File: src/rtl/fifo_unpack_reader.sv
// Pops wide show-ahead FIFO entries and streams them as narrow valid/ready beats, LSB slice first.
// Define FIFO_UNPACK_BEAT_COUNT_EN to add a 32-bit accepted-beat counter output.
module fifo_unpack_reader #(
    parameter int IN_WIDTH  = 64,
    parameter int OUT_WIDTH = 16
) (
    input  logic                 clk,
    input  logic                 reset,
    input  logic                 flush_en,
    input  logic                 fifo_empty,
    input  logic [IN_WIDTH-1:0]  fifo_value,
    output logic                 fifo_dequeue_en,
    output logic                 out_valid,
    output logic [OUT_WIDTH-1:0] out_data,
    output logic                 out_first,
    output logic                 out_last,
    input  logic                 out_ready,
    output logic                 idle
`ifdef FIFO_UNPACK_BEAT_COUNT_EN
    ,
    output logic [31:0]          beat_count
`endif
);

    localparam int RATIO = IN_WIDTH / OUT_WIDTH;
    localparam int BW    = $clog2(RATIO);
    localparam logic [BW-1:0] LAST_BEAT = BW'(RATIO - 1);

    localparam logic IDLE_S   = 1'b0;
    localparam logic ACTIVE_S = 1'b1;

    logic                               state_q;
    logic [BW-1:0]                      beat_q;
    logic [RATIO-1:0][OUT_WIDTH-1:0]    word_q;
    logic                               accept;
    logic                               load;

    assign out_valid = state_q == ACTIVE_S;
    assign idle      = state_q == IDLE_S;
    assign out_data  = word_q[beat_q];
    assign out_first = out_valid && beat_q == '0;
    assign out_last  = out_valid && beat_q == LAST_BEAT;
    assign accept    = out_valid && out_ready;

    // A new word is taken either from idle or in the same cycle the last beat leaves.
    assign load = !reset && !flush_en && !fifo_empty
                  && (idle || (accept && out_last));
    assign fifo_dequeue_en = load;

    always_ff @(posedge clk or posedge reset) begin
        if (reset) begin
            state_q <= IDLE_S;
            beat_q  <= '0;
        end else if (flush_en) begin
            state_q <= IDLE_S;
            beat_q  <= '0;
        end else if (load) begin
            state_q <= ACTIVE_S;
            beat_q  <= '0;
        end else if (accept) begin
            if (out_last) begin
                state_q <= IDLE_S;
                beat_q  <= '0;
            end else begin
                beat_q <= beat_q + 1'b1;
            end
        end
    end

    always_ff @(posedge clk) begin
        if (load) begin
            word_q <= fifo_value;
        end
    end

`ifdef FIFO_UNPACK_BEAT_COUNT_EN
    // Beats taken during a flush still count: the consumer did receive them.
    always_ff @(posedge clk or posedge reset) begin
        if (reset) begin
            beat_count <= '0;
        end else if (accept) begin
            beat_count <= beat_count + 32'd1;
        end
    end
`endif

    a_no_pop_when_empty: assert property (
        @(posedge clk) disable iff (reset) !(fifo_dequeue_en && fifo_empty)
    );

endmodule

File: config.mk
export PLATFORM = asap7
export DESIGN_NAME = fifo_unpack_reader
export DESIGN_NICKNAME = d
export VERILOG_FILES = /design/src/rtl/fifo_unpack_reader.sv
export SDC_FILE = /design/constraint.sdc
export NUM_CORES = 1
export LEC_CHECK = 0
export BUFFER_PORTS_ARGS = -buffer_cell BUFx4_ASAP7_75t_R
export CORE_MARGIN = 3
export CORE_UTILIZATION = 35
export CORNER = TC
export CTS_BUF_LIST = BUFx8_ASAP7_75t_R
export DETAILED_ROUTE_END_ITERATION = 10
export HOLD_SLACK_MARGIN = 3.0
export PLACE_DENSITY = 0.58
export SLEW_MARGIN = 25
export SYNTH_ARGS = -nofsm -noshare
export SYNTH_HDL_FRONTEND = slang
export SYNTH_SLANG_ARGS = --single-unit
File: constraint.sdc
# times in ps, capacitances in fF
create_clock -name clk -period 680 [get_ports clk]
set_input_delay 102 -clock clk [delete_from_list [all_inputs] [get_ports clk]]
set_output_delay 102 -clock clk [all_outputs]
set_load 10 [all_outputs]
==> impl_metrics.json <==
{
  "clkLatencyLatePin_ps": 53,
  "drive_gt1_frac": 0.432,
  "cp_cell_sequence": "INVx1 > OA211x2 > AO21x1 > BUFx4",
  "top_usage_layer": "M2",
  "htreeDepth": 3,
  "status": "finished, final reports clean",
  "cp.required_ps": 578,
  "area_growth_pct": 24.8,
  "relSlewSlack": 0.287,
  "tns_ps": 0,
  "power_density_nw_per_um2": 7120,
  "multi_input_area_um2": 21.9,
  "core_area_um2": 127,
  "cts_sinks": 67,
  "p_comb_frac": 0.336,
  "ctsResizeCount": 0,
  "min_period_ps": 494,
  "grt_pass1_vias": 3156,
  "fin_skew_ps": 2.09,
  "start_util": 0.365,
  "dieArea_um2": 306,
  "yosysTopAreaCell": "DFFHQNx1",
  "yosysTopAreaCellShare": 0.403,
  "hold_viol": 0,
  "cts_setup_buffers": 0,
  "slew_violations": 0,
  "layout.nets": 506,
  "syn_area_um2": 46.3,
  "syn_area_per_cell_um2": 0.128,
  "cp.arrival_ps": 392,
  "path_delay_family": "flip-flops",
  "vias": 3408,
  "vias_per_cell": 6.50,
  "drc_errors": 0,
  "ant_nets": 0,
  "routed_wl_mm": 1.24,
  "cap_viol_max_count": 0,
  "cts.path.max_buffers": 2,
  "grtUsagem2": 0.0976,
  "power_frac_seq": 0.416,
  "grt_usage": 0.0485,
  "gp_congestion": 0.529,
  "drt-pass1-iter-count": 4,
  "cts_root_buf": "BUFx8",
  "cp-start-kind": "flop",
  "p_int_uw": 281,
  "end_kind": "output port",
  "final_cell_mix": "89 x BUFx4, 67 x AO21x1, 64 x DFFHQNx1, 39 x INVx1",
  "yosysUniqueCellTypes": 24,
  "ys_warn_count": 1,
  "seqCellArea_um2": 19.8,
  "hold_path.class": "input port to async pin",
  "ys_seq_area_frac": 0.428,
  "num_rows": 41,
  "p_leak_nw": 48.9,
  "place_ws_ps": 238,
  "rsz0062_at_grt": "false",
  "switching_share": 0.315,
  "holdBufCountCts": 0,
  "setup_viol": 0,
  "fill_cells": 704,
  "hpwl_um": 931,
  "layout_commonest_cell": "BUFx4",
  "syn_inst": 361,
  "finalWorstSetupSlack_ps": 186,
  "ir_drop_mv": 1.87,
  "min_period_over_period": 0.727,
  "worst_slew_pin_slew_ps": 228,
  "numCtsBuffers": 9,
  "grt_first_pass_wirelength_mm": 1.78,
  "detail_route.iter0.violations": 63,
  "wl_per_cell_um": 2.36,
  "fmax_mhz": 2020,
  "die_w_um": 17.5,
  "worstSetupPathType": "flop to output port",
  "use_m4": 0.0297,
  "path_clk_slew_ps": 14,
  "cts_tree": "built",
  "num_antenna_cells": 0,
  "path_buf_inv": 2,
  "slowest_stage": "DFFASRHQNx1",
  "max_stage_delay_ps": 126,
  "pwr-share-clk": 0.248,
  "gr-usage-m3": 0.0752,
  "die_h_um": 17.5,
  "power_switching_uw": 130,
  "synth-seq-cells": 67,
  "numPortBuffers": 89,
  "crit_fanout": 22,
  "io_pins": 90,
  "grt_overflow": 0,
  "yosys-top-cells-area": "DFFHQNx1 40%, AO21x1 13%, AOI21x1 8.1%",
  "grt_max_degree": 66
}
-- layer usage --
layer  wire length, µm  vias to the layer above
M1                   -                     1367
M2                 476                     1801
M3                 468                      157
M4                 145                       81
M5                 149                        2
M6                   0                        0
M7                   0                        -
-- worst paths after layout --
check                                     to       start  cells after the start  slack, ps
min in group clk                  word_q[33]  word_q[33]                      2         69
worst max-delay path            out_data[10]   beat_q[1]                      4        186
max in group asynchronous          beat_q[0]       reset                      2        610
worst min register to register    word_q[33]  word_q[33]                      2         69
worst min-delay path               out_valid       reset                      2         54
worst max register to register    word_q[48]   beat_q[1]                      5        307
-- cells by family (layout without fill, tap and decap cells) --
logic type | Yosys count | in the layout | synth area share
other | 1 | 3 | 0.000945
and+or+nand+nor | 44 | 44 | 0.0854
buffers and inverters | 71 | 150 | 0.0989
DFF | 67 | 67 | 0.428
AOI/OAI and AO/OA | 178 | 178 | 0.387
-- final cells by class --
type                            count  share of cell area
Multi-Input combinational cell    222               0.378
Sequential cell                    67               0.343
Timing Repair Buffer               94               0.165
Tap cell                           82              0.0414
Clock buffer                       11              0.0333
Inverter                           40              0.0311
Clock inverter                      5             0.00581
Tie cell                            3             0.00227
-- power by group through the flow --
stage / clock (mW) / combinational [mW] / sequential, mW
after floorplan: 0 / 0.109 / 0.173
after global placement: 0 / 0.139 / 0.174
after detailed placement: 0 / 0.139 / 0.175
after CTS: 0.103 / 0.140 / 0.171
after global routing: 0.108 / 0.145 / 0.172
final: 0.102 / 0.138 / 0.171
-- stage by stage --
| stage | cells | area, µm² | hold slack (ps) | utilization | total power, mW |
|---|---|---|---|---|---|
| CTS | 524 | 57.8 | 52.4 | 0.456 | 0.414 |
| finish | 524 | 57.8 | 54.5 | 0.456 | 0.411 |
| global placement | 508 | 55.5 | 70.0 | 0.438 | 0.313 |
| global route | 524 | 57.8 | 52.1 | 0.456 | 0.425 |
| floorplan | 363 | 46.4 | 68.4 | - | 0.282 |
| detailed placement | 508 | 55.5 | 70.1 | 0.438 | 0.314 |
-- cells in the mapped netlist (all sizes together) --
| library cell | count |
|---|---|
| AND3 | 2 |
| AOI21 | 32 |
| INV | 40 |
| OR3 | 2 |
| AND4 | 2 |
| DFFASRHQN | 3 |
| BUF | 31 |
| OR2 | 1 |
| OA211 | 16 |
| NAND2 | 18 |
| NOR2 | 18 |
| TIEHI | 1 |
| OAI21 | 1 |
| AO21 | 97 |
| DFFHQN | 64 |
| OA21 | 32 |
| OR4 | 1 |
-- flip-flops by register name (all words and copies together) (netlist names) --
signal     cells
word_q        64
beat_q         2
out_valid      1
No activity file was read; power rests on OpenSTA's default activity.
